[src/rtl/fft_frame_loader.sv]
// -----------------------------------------------------------------------------
// fft_frame_loader
//
// Upstream loader for the iterative FFT core. Accepts complex samples over a
// valid/ready handshake, pairs each even-index sample with the following
// odd-index sample and issues one dual-port RAM write (ports A and B) per
// pair. After the last pair of a 2^AWL-point frame it pulses o_START, then
// holds off new input until the core has claimed (i_RAM_BLOCK high) and
// released (i_RAM_BLOCK low) its RAM.
//
// Build option:
//   FFT_LOADER_BITREV_EN  defined   -> A/B addresses are bit-reversed k-1 / k
//                         undefined -> natural order k-1 / k
//
// Parameters:
//   IWL  sample width (re in upper half, im in lower half, passed through)
//   AWL  address width, frame length N = 2^AWL (AWL >= 2)
//
// Ports:
//   CLK, RST_N        clock, asynchronous active-low reset
//   i_EN              global enable; low freezes everything, o_READY = 0
//   i_VALID, i_DATA   input sample stream
//   o_READY           sample accepted this cycle when i_VALID is also high
//   o_A_DATA/o_B_DATA even/odd sample of the pair
//   o_A_ADDR/o_B_ADDR RAM addresses for ports A/B
//   o_RAM_Wr          one-cycle write strobe for both ports
//   o_START           one-cycle FFT start pulse
//   i_RAM_BLOCK       FFT core owns the RAM
//   o_BUSY            frame loaded, waiting for the FFT to finish
// -----------------------------------------------------------------------------
module fft_frame_loader #(
    parameter int IWL = 32,
    parameter int AWL = 11
) (
    input  logic           CLK,
    input  logic           RST_N,
    input  logic           i_EN,
    input  logic           i_VALID,
    input  logic [IWL-1:0] i_DATA,
    output logic           o_READY,
    output logic [IWL-1:0] o_A_DATA,
    output logic [IWL-1:0] o_B_DATA,
    output logic [AWL-1:0] o_A_ADDR,
    output logic [AWL-1:0] o_B_ADDR,
    output logic           o_RAM_Wr,
    output logic           o_START,
    input  logic           i_RAM_BLOCK,
    output logic           o_BUSY
);

    typedef enum logic [1:0] {
        S_FILL  = 2'd0,
        S_START = 2'd1,
        S_ACK   = 2'd2,
        S_WAIT  = 2'd3
    } state_t;

    state_t         r_state;
    state_t         w_state_nxt;

    logic           r_live;
    logic [AWL-1:0] r_k;
    logic [IWL-1:0] r_hold;
    logic [IWL-1:0] r_a_data;
    logic [IWL-1:0] r_b_data;
    logic [AWL-1:0] r_a_addr;
    logic [AWL-1:0] r_b_addr;
    logic           r_wr;
    logic           r_start;
    logic           r_busy;

    logic           w_ready;
    logic           w_accept;
    logic           w_start_set;
    logic           w_last;
    logic [AWL-1:0] w_k_even;
    logic [AWL-1:0] w_addr_a;
    logic [AWL-1:0] w_addr_b;

    assign w_last   = (r_k == '1);
    assign w_k_even = {r_k[AWL-1:1], 1'b0};

    // ------------------------------------------------------------------
    // Address generation
    // ------------------------------------------------------------------
`ifdef FFT_LOADER_BITREV_EN
    always_comb begin
        w_addr_a = '0;
        w_addr_b = '0;
        for (int unsigned i = 0; i < AWL; i++) begin
            w_addr_a[i] = w_k_even[AWL-1-i];
            w_addr_b[i] = r_k[AWL-1-i];
        end
    end
`else
    assign w_addr_a = w_k_even;
    assign w_addr_b = r_k;
`endif

    // ------------------------------------------------------------------
    // Out-of-reset flag: keeps o_READY low while reset is asserted even
    // though the state decodes as FILL. Not gated by i_EN so the loader is
    // ready on the very first enabled cycle after reset release.
    // ------------------------------------------------------------------
    always_ff @(posedge CLK or negedge RST_N) begin
        if (!RST_N) begin
            r_live <= 1'b0;
        end else begin
            r_live <= 1'b1;
        end
    end

    // ------------------------------------------------------------------
    // FSM: state register
    // ------------------------------------------------------------------
    always_ff @(posedge CLK or negedge RST_N) begin
        if (!RST_N) begin
            r_state <= S_FILL;
        end else if (i_EN) begin
            r_state <= w_state_nxt;
        end
    end

    // ------------------------------------------------------------------
    // FSM: next state and decoded controls
    // ------------------------------------------------------------------
    always_comb begin
        w_state_nxt = r_state;
        w_ready     = 1'b0;
        w_accept    = 1'b0;
        w_start_set = 1'b0;
        case (r_state)
            S_FILL: begin
                w_ready  = r_live & i_EN & ~i_RAM_BLOCK;
                w_accept = i_VALID & w_ready;
                if (w_accept && w_last) begin
                    w_state_nxt = S_START;
                end
            end
            S_START: begin
                w_start_set = 1'b1;
                w_state_nxt = S_ACK;
            end
            S_ACK: begin
                if (i_RAM_BLOCK) begin
                    w_state_nxt = S_WAIT;
                end
            end
            S_WAIT: begin
                if (!i_RAM_BLOCK) begin
                    w_state_nxt = S_FILL;
                end
            end
            default: begin
                w_state_nxt = S_FILL;
            end
        endcase
    end

    // ------------------------------------------------------------------
    // Datapath: sample counter, hold register, write pair, strobes
    // ------------------------------------------------------------------
    always_ff @(posedge CLK or negedge RST_N) begin
        if (!RST_N) begin
            r_k      <= '0;
            r_hold   <= '0;
            r_a_data <= '0;
            r_b_data <= '0;
            r_a_addr <= '0;
            r_b_addr <= '0;
            r_wr     <= 1'b0;
            r_start  <= 1'b0;
            r_busy   <= 1'b0;
        end else if (i_EN) begin
            if (w_accept) begin
                r_k <= r_k + 1'b1;
                if (!r_k[0]) begin
                    r_hold <= i_DATA;
                end else begin
                    r_a_data <= r_hold;
                    r_b_data <= i_DATA;
                    r_a_addr <= w_addr_a;
                    r_b_addr <= w_addr_b;
                end
            end
            r_wr    <= w_accept & r_k[0];
            r_start <= w_start_set;
            r_busy  <= (w_state_nxt != S_FILL);
        end
    end

    // Strobes stay set in their registers while disabled (registers hold),
    // so masking with i_EN delays them to the first enabled cycle rather
    // than dropping them.
    assign o_READY  = w_ready;
    assign o_RAM_Wr = r_wr & i_EN;
    assign o_START  = r_start & i_EN;
    assign o_A_DATA = r_a_data;
    assign o_B_DATA = r_b_data;
    assign o_A_ADDR = r_a_addr;
    assign o_B_ADDR = r_b_addr;
    assign o_BUSY   = r_busy;

endmodule
[config.mk]
export PLATFORM = ihp-sg13g2
export DESIGN_NAME = fft_frame_loader
export DESIGN_NICKNAME = d
export VERILOG_FILES = /design/src/rtl/fft_frame_loader.sv
export SDC_FILE = /design/constraint.sdc
export NUM_CORES = 1
export LEC_CHECK = 0
export ABC_AREA = 1
export BUFFER_PORTS_ARGS = -buffer_cell sg13g2_buf_4
export CORE_ASPECT_RATIO = 1.75
export CORE_UTILIZATION = 50
export CTS_CLUSTER_DIAMETER = 40
export DETAILED_ROUTE_END_ITERATION = 8
export GPL_ROUTABILITY_DRIVEN = 0
export PLACE_DENSITY = 0.77
export SETUP_SLACK_MARGIN = 0.15
export SYNTH_ARGS = -nofsm -noshare
export SYNTH_HDL_FRONTEND = slang
export SYNTH_SLANG_ARGS = --single-unit
[constraint.sdc]
create_clock -name CLK -period 1.6 [get_ports CLK]
set_input_delay 0 -clock CLK [delete_from_list [all_inputs] [get_ports CLK]]
set_output_delay 0 -clock CLK [all_outputs]
set_load 0.05 [all_outputs]
* Word level (Yosys, flattened, before mapping)
Index checks and enable logic that the tools add are counted.
W data, S select, Z words.
** Word-level totals
- Register bits after elaboration :: 134
- Bits of input ports :: 37
- Output and inout bits :: 90
- Word-level logic and storage cells :: 37
** Cells by class
- $add $sub $neg :: 1
- Equality and inequality tests :: 4
- Muxes and demuxes :: 7
- Bitwise operators :: 8
- Reduce and logical (&&, ||, !) cells :: 6
** Operator list (count)
- $add A11 B1 Y11 const B :: 1
- $eq A11 B11 Y1 const B :: 1
- $pmux W2 S4 :: 1
- $and A1 B1 Y1 :: 6
- $mux W2 :: 3
- $reduce_and A3 Y1 :: 2
- $eq A2 B2 Y1 const B :: 2
- $mux W1 :: 3
- $eq A2 B1 Y1 const B :: 1
- $logic_not A2 Y1 :: 1
- $not A1 Y1 :: 2
- $reduce_and A2 Y1 :: 1
- $reduce_bool A2 Y1 :: 1
- $logic_and A1 B1 Y1 :: 1

* Logic depth before layout (Yosys ltp)
Gate-level depths: netlist of the first run.
- Depth in word-level cells :: 7
- Gate-level depth with buffers :: 10
- Gate-level depth less buffers :: 8

* Worst setup path before layout of the first run
Ideal clock, no wire load.
- Kind :: reg2reg
- Start point :: reg r_state[1]
- End point :: reg r_b_addr[10] (netlist: o_B_ADDR[10])
- Library setup time :: 0.125 ns
- Arrival :: 1.120 ns
- Data required time :: 1.475 ns
- Path slack :: 0.355 ns
- Stages on the path, launching flop included :: 9
- Path buffers :: 2
- Period minus slack after synthesis :: 1.245 ns
- Cells stage by stage :: dfrbpq_1 nor2_1 inv_1 nor2_2 nand2_2 nor2_2 buf_8 buf_16 mux2_2
** Between the ends
- Word-level cells in the longest chain between the ends :: 3
** RTL lines
- start, declared :: RTL line 58 : state_t r_state;
- start signal, assigned :: RTL line 120 : r_state <= w_state_nxt;
- $logic_not A2 Y1 :: RTL line 132 : case (r_state)
- $mux W1 :: RTL line 132
- $reduce_and A3 Y1 (no source line)
- end signal, assigned :: RTL line 183 : r_b_addr <= w_addr_b;
- end, declared :: RTL line 67 : logic [AWL-1:0] r_b_addr;
No other way between the ends.
A chain may end at the register's enable or synchronous reset.

* Final worst setup path of the first run
- Start point :: reg r_state[1]
- End point :: reg r_b_data[3] (netlist: o_B_DATA[3])
** Between the ends
- Word-level cells in the longest chain between the ends :: 3
** RTL lines
- $logic_not A2 Y1 :: RTL line 132
- $mux W1 :: RTL line 132
- $reduce_and A3 Y1 (no source line)
- end signal, assigned :: RTL line 181 : r_b_data <= i_DATA;
- end, declared :: RTL line 65 : logic [IWL-1:0] r_b_data;
No other way between the ends.

==> results of run 1 <==
synth_stat cells (2+ instances only):
cell type | n | share of area (%)
a21o_1 | 2 | 0.27
a21oi_1 | 11 | 1.1
a21oi_2 | 31 | 4.8
buf_1 | 11 | 0.84
buf_16 | 5 | 2.4
buf_8 | 14 | 3.5
dfrbpq_1 | 124 | 64
inv_1 | 47 | 2.7
mux2_1 | 33 | 6.3
mux2_2 | 3 | 0.63
nand2_1 | 40 | 3.1
nand2_2 | 2 | 0.23
nand3_1 | 3 | 0.29
nor2_1 | 43 | 3.3
nor2_2 | 2 | 0.23
nor3_2 | 2 | 0.35
o21ai_1 | 34 | 3.3
xnor2_1 | 7 | 1.1
xor2_1 | 2 | 0.31
critical path, stage by stage (launching register included):
cell	delay [ns]
dfrbpq_1	0.20
nor2_1	0.07
inv_1	0.06
nor2_2	0.09
nand2_2	0.11
nor2_2	0.09
buf_2	0.15
buf_2	0.16
buf_1	0.13
nor2_1	0.06
a21oi_2	0.06
power breakdown:
| group | switching [mW] | internal [mW] | total, mW |
|---|---|---|---|
| sequential | 0.188 | 4.83 | 5.02 |
| combinational | 0.731 | 0.483 | 1.21 |
| clock | 1.15 | 2.96 | 4.11 |
| total | 2.06 | 8.28 | 10.3 |
metal layers:
metal	vias to the layer above	global-route usage [%]	wire length, µm
Metal2	1752	24.6	11200
Metal5	-	0	0
Metal1	1960	-	-
Metal3	55	11.1	6850
Metal4	0	0	363
layout make-up:
type,count,area (µm²)
Sequential cell,124,6070
Multi-Input combinational cell,222,2460
Timing Repair Buffer,220,2890
Clock buffer,49,1500
Inverter,48,263
Tie cell,2,14.5
Fill cell,735,5190
Clock inverter,4,21.8
worst paths after layout:
kind | to | slack, ns | cells after the start
min in group asynchronous | r_hold[20]$_DFFE_PN0P_ | 0.36 | 3
max | o_B_DATA[3]$_DFFE_PN0P_ | 0.29 | 10
min reg2reg | r_hold[13]$_DFFE_PN0P_ | 0.28 | 2
min | r_start$_DFFE_PN0P_ | 0.20 | 3
max reg2reg | o_B_DATA[3]$_DFFE_PN0P_ | 0.29 | 10
max in group asynchronous | o_B_DATA[21]$_DFFE_PN0P_ | 0.74 | 5
layout by cell type, fill, tap and decap left out, types with 2 or more instances in the layout:
master and count:
buf_4 128, dfrbpq_1 124, inv_1 51, buf_1 44
nor2_1 43, nand2_1 39, dlygate4sd3_1 36, o21ai_1 34
buf_8 34, mux2_1 33, a21oi_2 31, buf_16 16
a21oi_1 11, buf_2 11, xnor2_1 7, nand2_2 3
mux2_2 3, nand3_1 3, nor2_2 2, a21o_1 2
nor3_2 2, xor2_1 2
cell families (layout without fill, tap and decap cells):
family	count (synthesis)	after routing	synth area share, %
XOR/XNOR	9	9	1.38
AO/OA/AOI/OAI	79	79	9.50
buffers and inverters	79	321	9.67
other	2	2	0.153
multiplexers	36	36	6.96
flip-flops	124	124	64.2
AND/OR/NAND/NOR	98	98	8.11
sequential cells by signal, summed over array words and instances, names as in the netlist:
signal and flops:
o_B_DATA 32, r_live 1, o_BUSY 1, o_A_DATA 32, r_k 11, r_state 2, r_wr 1, o_B_ADDR 11
r_start 1, r_hold 32
through the flow:
| stage | worst slack [ns] | hold slack, ns | power [mW] | instances | utilization, % |
|---|---|---|---|---|---|
| 3_5_place_dp | 0.192 | 0.191 | 6.20 | 577 | 60.1 |
| 6_report | 0.292 | 0.202 | 10.3 | 669 | 71.8 |
| 2_1_floorplan | 0.355 | 0.0809 | 5.69 | 427 | - |
| 4_1_cts | 0.175 | 0.193 | 10.4 | 666 | 71.6 |
| 5_1_grt | 0.154 | 0.195 | 10.7 | 669 | 71.8 |
| 3_3_place_gp | 0.236 | 0.191 | 6.15 | 577 | 60.1 |
repair_timing:
| item | 4_1_cts | 5_1_grt |
|---|---|---|
| hold buffers | 36 | 0 |
| setup buffers | 0 | 3 |
| hold endpoints to repair | 83 | 0 |
| setup endpoints to repair | 0 | 60 |
| resized for setup | 0 | 6 |
==> impl_results.rst, run 1 <==
.. list-table::
   :header-rows: 1

   * - Metric
     - Value
   * - Outcome
     - finished, violations left
   * - Failing checks
     - fanout limit
   * - First-pass GRT wire length
     - 28800 µm
   * - Peak supply drop
     - 13.9 mV
   * - Drt drc
     - 0
   * - WP data required
     - 1.84 ns
   * - Min-delay worst type
     - in2reg
   * - CTS tree
     - built
   * - CP startpoint kind
     - flop
   * - Core Footprint
     - 18400 µm²
   * - Iteration-0 DRC count of the detailed router
     - 203
   * - Number of buffers created by CTS
     - 49
   * - All-layer global routing usage
     - 8.51%
   * - # Taps
     - 0
   * - Most instantiated flip-flop cell in the synthesis netlist
     - dfrbpq_1
   * - Share of the clock period used by the worst path after layout
     - 81.7%
   * - Worst Skew
     - 0.00656 ns
   * - Post-route setup TNS
     - 0 ns
   * - Area growth from synthesis to layout
     - 39.8%
   * - Via count of the first global-routing pass
     - 4070
   * - Clock network latency to the later pin of the worst-skew pair
     - 0.36 ns
   * - Standard-cell rows
     - 47
   * - Die W
     - 139 µm
   * - I/O pin count
     - 127
   * - Share of final-layout standard cells stronger than drive strength 1
     - 34.5%
   * - Minimum clock period
     - 1.31 ns
   * - Buffer type at the clock tree root
     - buf_8
   * - Leak Pwr
     - 468 nW
   * - Final design area excluding fillers
     - 13200 µm²
   * - Arrival @ worst endpoint
     - 1.55 ns
   * - Number of max-fanout violations in the final report
     - 1
   * - Routed wire length
     - 18400 µm
   * - Launch point of the worst reg-to-reg path
     - r_state[1]$_DFFE_PN0P_
   * - Antenna viol nets, final
     - 0
   * - Gate count after technology mapping
     - 427
   * - Netlist cell types
     - 30
   * - Origin of the worst setup path
     - r_state[1]$_DFFE_PN0P_
   * - Overflow left after global routing
     - 0
   * - Max-slew violation count
     - 0
   * - Die Y
     - 217 µm
   * - Netlist area before placement
     - 9460 µm²
   * - HPWL reported at the end of detailed placement
     - 12900 µm
   * - Number of diodes
     - 0
   * - Placed Area
     - 11100 µm²
   * - Pin count of the biggest net entering global routing
     - 17
   * - Post-detailed-route wirelength per cell
     - 27.5 µm
   * - CTS sink cnt
     - 124
   * - Syn nets
     - 464
   * - Sequential fraction of the synthesis area
     - 64.2%
   * - Type of the setup path with the least slack
     - reg2reg
   * - Setup repair after global routing missed its margin
     - false
   * - CTS Buffer Depth
     - 3
   * - Depth of the CTS H-tree
     - 5
   * - Mean instance size in the synthesized netlist
     - 22.2 µm²
   * - Final setup violating endpoints
     - 0
   * - Largest fanout of any net on the critical path
     - 8
   * - Maximum Capacitance Violations
     - 0
   * - Drt via density
     - 5.63
   * - # port buffers
     - 125
   * - Number of nets in the finished design
     - 704
   * - Starting density of the core
     - 51.3%
   * - Number of flip-flops and latches in the synthesized netlist
     - 124
   * - Warnings, synthesis
     - 1
   * - Overall via count from detail_route
     - 3767
   * - Power Dens Cells
     - 782 nW/µm²
   * - First-pass DRT Iterations
     - 4
   * - Relative slew slack
     - 90.7%
   * - Slew @ Worst Pin
     - 0.233 ns
   * - Clock slew at the register clock pins of the worst setup and hold paths
     - 0.02 ns
   * - Final Hold Vio Count
     - 0
   * - Total die area
     - 30100 µm²
   * - Worst setup EP type
     - flop
   * - Maximum clock frequency
     - 0.765 GHz
   * - Initial antenna violation count
     - 0
   * - Startpoint of the tightest hold check path
     - i_EN
No activity file was read; power rests on OpenSTA's default activity.
==> run 2: changes to the inputs <==
--- a/config.mk
+++ b/config.mk
@@ -8,11 +8,11 @@
 export ABC_AREA = 1
 export BUFFER_PORTS_ARGS = -buffer_cell sg13g2_buf_4
 export CORE_ASPECT_RATIO = 1.75
-export CORE_UTILIZATION = 50
+export CORE_UTILIZATION = 49
 export CTS_CLUSTER_DIAMETER = 40
 export DETAILED_ROUTE_END_ITERATION = 8
 export GPL_ROUTABILITY_DRIVEN = 0
-export PLACE_DENSITY = 0.77
+export PLACE_DENSITY = 0.78
 export SETUP_SLACK_MARGIN = 0.15
 export SYNTH_ARGS = -nofsm -noshare
 export SYNTH_HDL_FRONTEND = slang
==> constraint.sdc (replaced) <==
create_clock -name CLK -period 1.1 [get_ports CLK]
set_input_delay 0 -clock CLK [delete_from_list [all_inputs] [get_ports CLK]]
set_output_delay 0 -clock CLK [all_outputs]
set_load 0.05 [all_outputs]
==> run 2 against run 1 <==
Against the previous run:
- the flow finishes with violations (fanout limit, setup timing)
- sequential power rose by 46%
- fmax is 16% higher
- via count rose by 7.4%
- critical path depth shrank 1
==> impl_results.rst, run 2 (synthesis gave the netlist of run 1 again) <==
.. list-table::
   :header-rows: 1

   * - Metric
     - Value
   * - Starting density of the core
     - 49.8% (-1.5 points)
   * - Iteration-0 DRC count of the detailed router
     - 235 (+16%)
   * - Antenna viol nets, final
     - 0 (unchanged)
   * - # Taps
     - 0 (unchanged)
   * - Final hold slack
     - 0.0397 ns (-0.163 ns)
   * - Final worst-path setup slack
     - -0.0287 ns (-0.321 ns)
   * - Pin count of the biggest net entering global routing
     - 17 (unchanged)
   * - Share of the clock period used by the worst path after layout
     - 103% (+21 points)
   * - Largest fanout of any net on the critical path
     - 8 (unchanged)
   * - CP startpoint kind
     - flop
   * - Total die area
     - 30600 µm² (+1.6%)
   * - First-pass GRT wire length
     - 31500 µm (+9.1%)
   * - Slew @ Worst Pin
     - 0.252 ns (+0.0188 ns)
   * - Drt drc
     - 0 (unchanged)
   * - Minimum clock period
     - 1.13 ns (-0.179 ns)
   * - CTS tree
     - built
   * - Post-route setup TNS
     - -0.240 ns (-0.240 ns)
   * - Most frequent cells in the layout
     - buf_4 (128), dfrbpq_1 (121), buf_8 (61)
   * - Standard-cell rows
     - 48 (+2.1%)
   * - Maximum clock frequency
     - 0.886 GHz (+16%)
   * - Share of final-layout standard cells stronger than drive strength 1
     - 47.6% (+13 points)
   * - Overall via count from detail_route
     - 4046 (+7.4%)
   * - Area taken by flip-flops and latches
     - 6080 µm² (about the same)
   * - I/O pin count
     - 127 (unchanged)
   * - Die Y
     - 219 µm (+0.85%)
   * - Core Footprint
     - 19000 µm² (+3.1%)
   * - First-pass DRT Iterations
     - 4 (unchanged)
   * - Routed wire length
     - 20800 µm (+13%)
   * - # port buffers
     - 125 (unchanged)
   * - Type of the setup path with the least slack
     - reg2reg
   * - Number of fill cells in the layout
     - 655 (-11%)
   * - Arrival @ worst endpoint
     - 1.37 ns (-0.18 ns)
   * - Final Hold Vio Count
     - 0 (unchanged)
   * - Number of max-fanout violations in the final report
     - 1 (unchanged)
   * - Drt via density
     - 5.71 (+1.5%)
   * - Post-detailed-route wirelength per cell
     - 29.4 µm (+6.8%)
   * - Depth of the CTS H-tree
     - 5 (unchanged)
   * - Area growth from synthesis to layout
     - 56.8%
   * - Failing checks
     - fanout limit, setup timing
   * - CTS Buffer Depth
     - 3 (unchanged)
   * - Initial antenna violation count
     - 0 (unchanged)
   * - Overflow left after global routing
     - 0 (unchanged)
   * - Relative slew slack
     - 90.0% (-0.75 points)
   * - Leak Pwr
     - 451 nW (-3.7%)
   * - Peak supply drop
     - 18.2 mV (+30%)
   * - All-layer global routing usage
     - 9.38% (+0.86 points)
   * - Clock network latency to the later pin of the worst-skew pair
     - 0.37 ns (about the same)
   * - Multi-input logic area
     - 2680 µm² (+9.0%)
   * - Final setup violating endpoints
     - 19 (+19)
   * - Worst Skew
     - 0.00898 ns (+0.00241 ns)
   * - Number of nets in the finished design
     - 742 (+5.4%)
   * - Buffer type at the clock tree root
     - buf_8
   * - Number of diodes
     - 0 (unchanged)
   * - CTS sink cnt
     - 124 (unchanged)
   * - Maximum Capacitance Violations
     - 0 (unchanged)
   * - WP data required
     - 1.34 ns (-0.50 ns)
   * - Worst setup EP type
     - flop
   * - Min-delay worst type
     - in2reg
   * - Via count of the first global-routing pass
     - 4212 (+3.5%)
   * - Leading cell type in the layout, fill and taps excluded
     - buf_4
   * - Max-slew violation count
     - 0 (unchanged)
   * - Outcome
     - finished, violations left
   * - Clock slew at the register clock pins of the worst setup and hold paths
     - 0.02 ns (about the same)
   * - Power Dens Cells
     - 1030 nW/µm² (+32%)
   * - Number of buffers created by CTS
     - 49 (unchanged)
   * - Setup repair after global routing missed its margin
     - true
   * - HPWL reported at the end of detailed placement
     - 13600 µm (+5.0%)
   * - Die W
     - 140 µm (+0.76%)
[run 2: cell count changes in the layout (fill, tap and decap cells not counted), moves of 5 or more]
cell	before	now
nand2_1	39	28
buf_16	16	33
nand2_2	3	14
nor2_2	2	38
nor2_1	43	7
a21oi_2	31	37
buf_8	34	61
a21oi_1	11	5
buf_1	44	39
[run 2: worst paths after layout]
kind / depth (start not counted) / startpoint / slack [ns] / end
setup / recovery: 9 / r_live$_DFF_PN0_ / -0.03 / o_B_DATA[6]$_DFFE_PN0P_
max in group asynchronous: 4 / RST_N / 0.41 / r_hold[9]$_DFFE_PN0P_
setup reg to reg: 9 / r_live$_DFF_PN0_ / -0.03 / o_B_DATA[6]$_DFFE_PN0P_
min in group asynchronous: 2 / RST_N / 0.23 / o_B_DATA[18]$_DFFE_PN0P_
hold reg to reg: 2 / r_hold[2]$_DFFE_PN0P_ / 0.29 / r_hold[2]$_DFFE_PN0P_
hold / removal: 6 / i_VALID / 0.04 / r_k[5]$_DFFE_PN0P_
[run 2: cell type report]
| class | instances | area share, % |
|---|---|---|
| Timing Repair Buffer | 258 | 28.6 |
| Sequential cell | 124 | 41.0 |
| Tie cell | 2 | 0.0979 |
| Clock buffer | 50 | 10.2 |
| Multi-Input combinational cell | 222 | 18.1 |
| Inverter | 48 | 1.88 |
| Clock inverter | 4 | 0.147 |
[run 2: repair_timing]
action	CTS	global route
gates resized for setup	92	19
pin swaps	14	15
setup buffers	19	8
setup endpoints to repair	118	122
hold buffers	35	0
endpoints found under the hold margin	78	0
[run 2: where the power goes]
group	switching, mW	internal, mW
sequential	0.298	7.03
combinational	1.16	0.833
clock	1.70	4.32
total	3.15	12.2
[run 2: worst max-delay path, cell delays in order, from the launching register on]
cell and delay (ns):
dfrbpq_1 0.17, nand3b_1 0.10, nor2_2 0.08, nand2_2 0.08
nor2_2 0.13, buf_8 0.12, buf_2 0.09, buf_8 0.09
buf_8 0.08, a21oi_2 0.06
[run 2: through the flow]
step / area (µm²) / setup slack (ns) / total power [mW] / instances / util, %
floorplan: 9630 / -0.124 / 8.35 / 427 / -
CTS: 14600 / -0.0231 / 15.3 / 700 / 76.8
global route: 14800 / -0.108 / 15.8 / 708 / 78.1
global placement: 11600 / 0.00551 / 9.05 / 591 / 60.9
finish: 14800 / -0.0287 / 15.3 / 708 / 78.1
detailed placement: 11600 / -0.174 / 9.11 / 592 / 60.9
[run 2: layer usage]
metal	vias up	global-route usage, %	wire, µm
Metal1	2039	-	-
Metal2	1919	28.2	13100
Metal3	88	11.3	7140
Metal4	0	0	538
Metal5	-	0	0
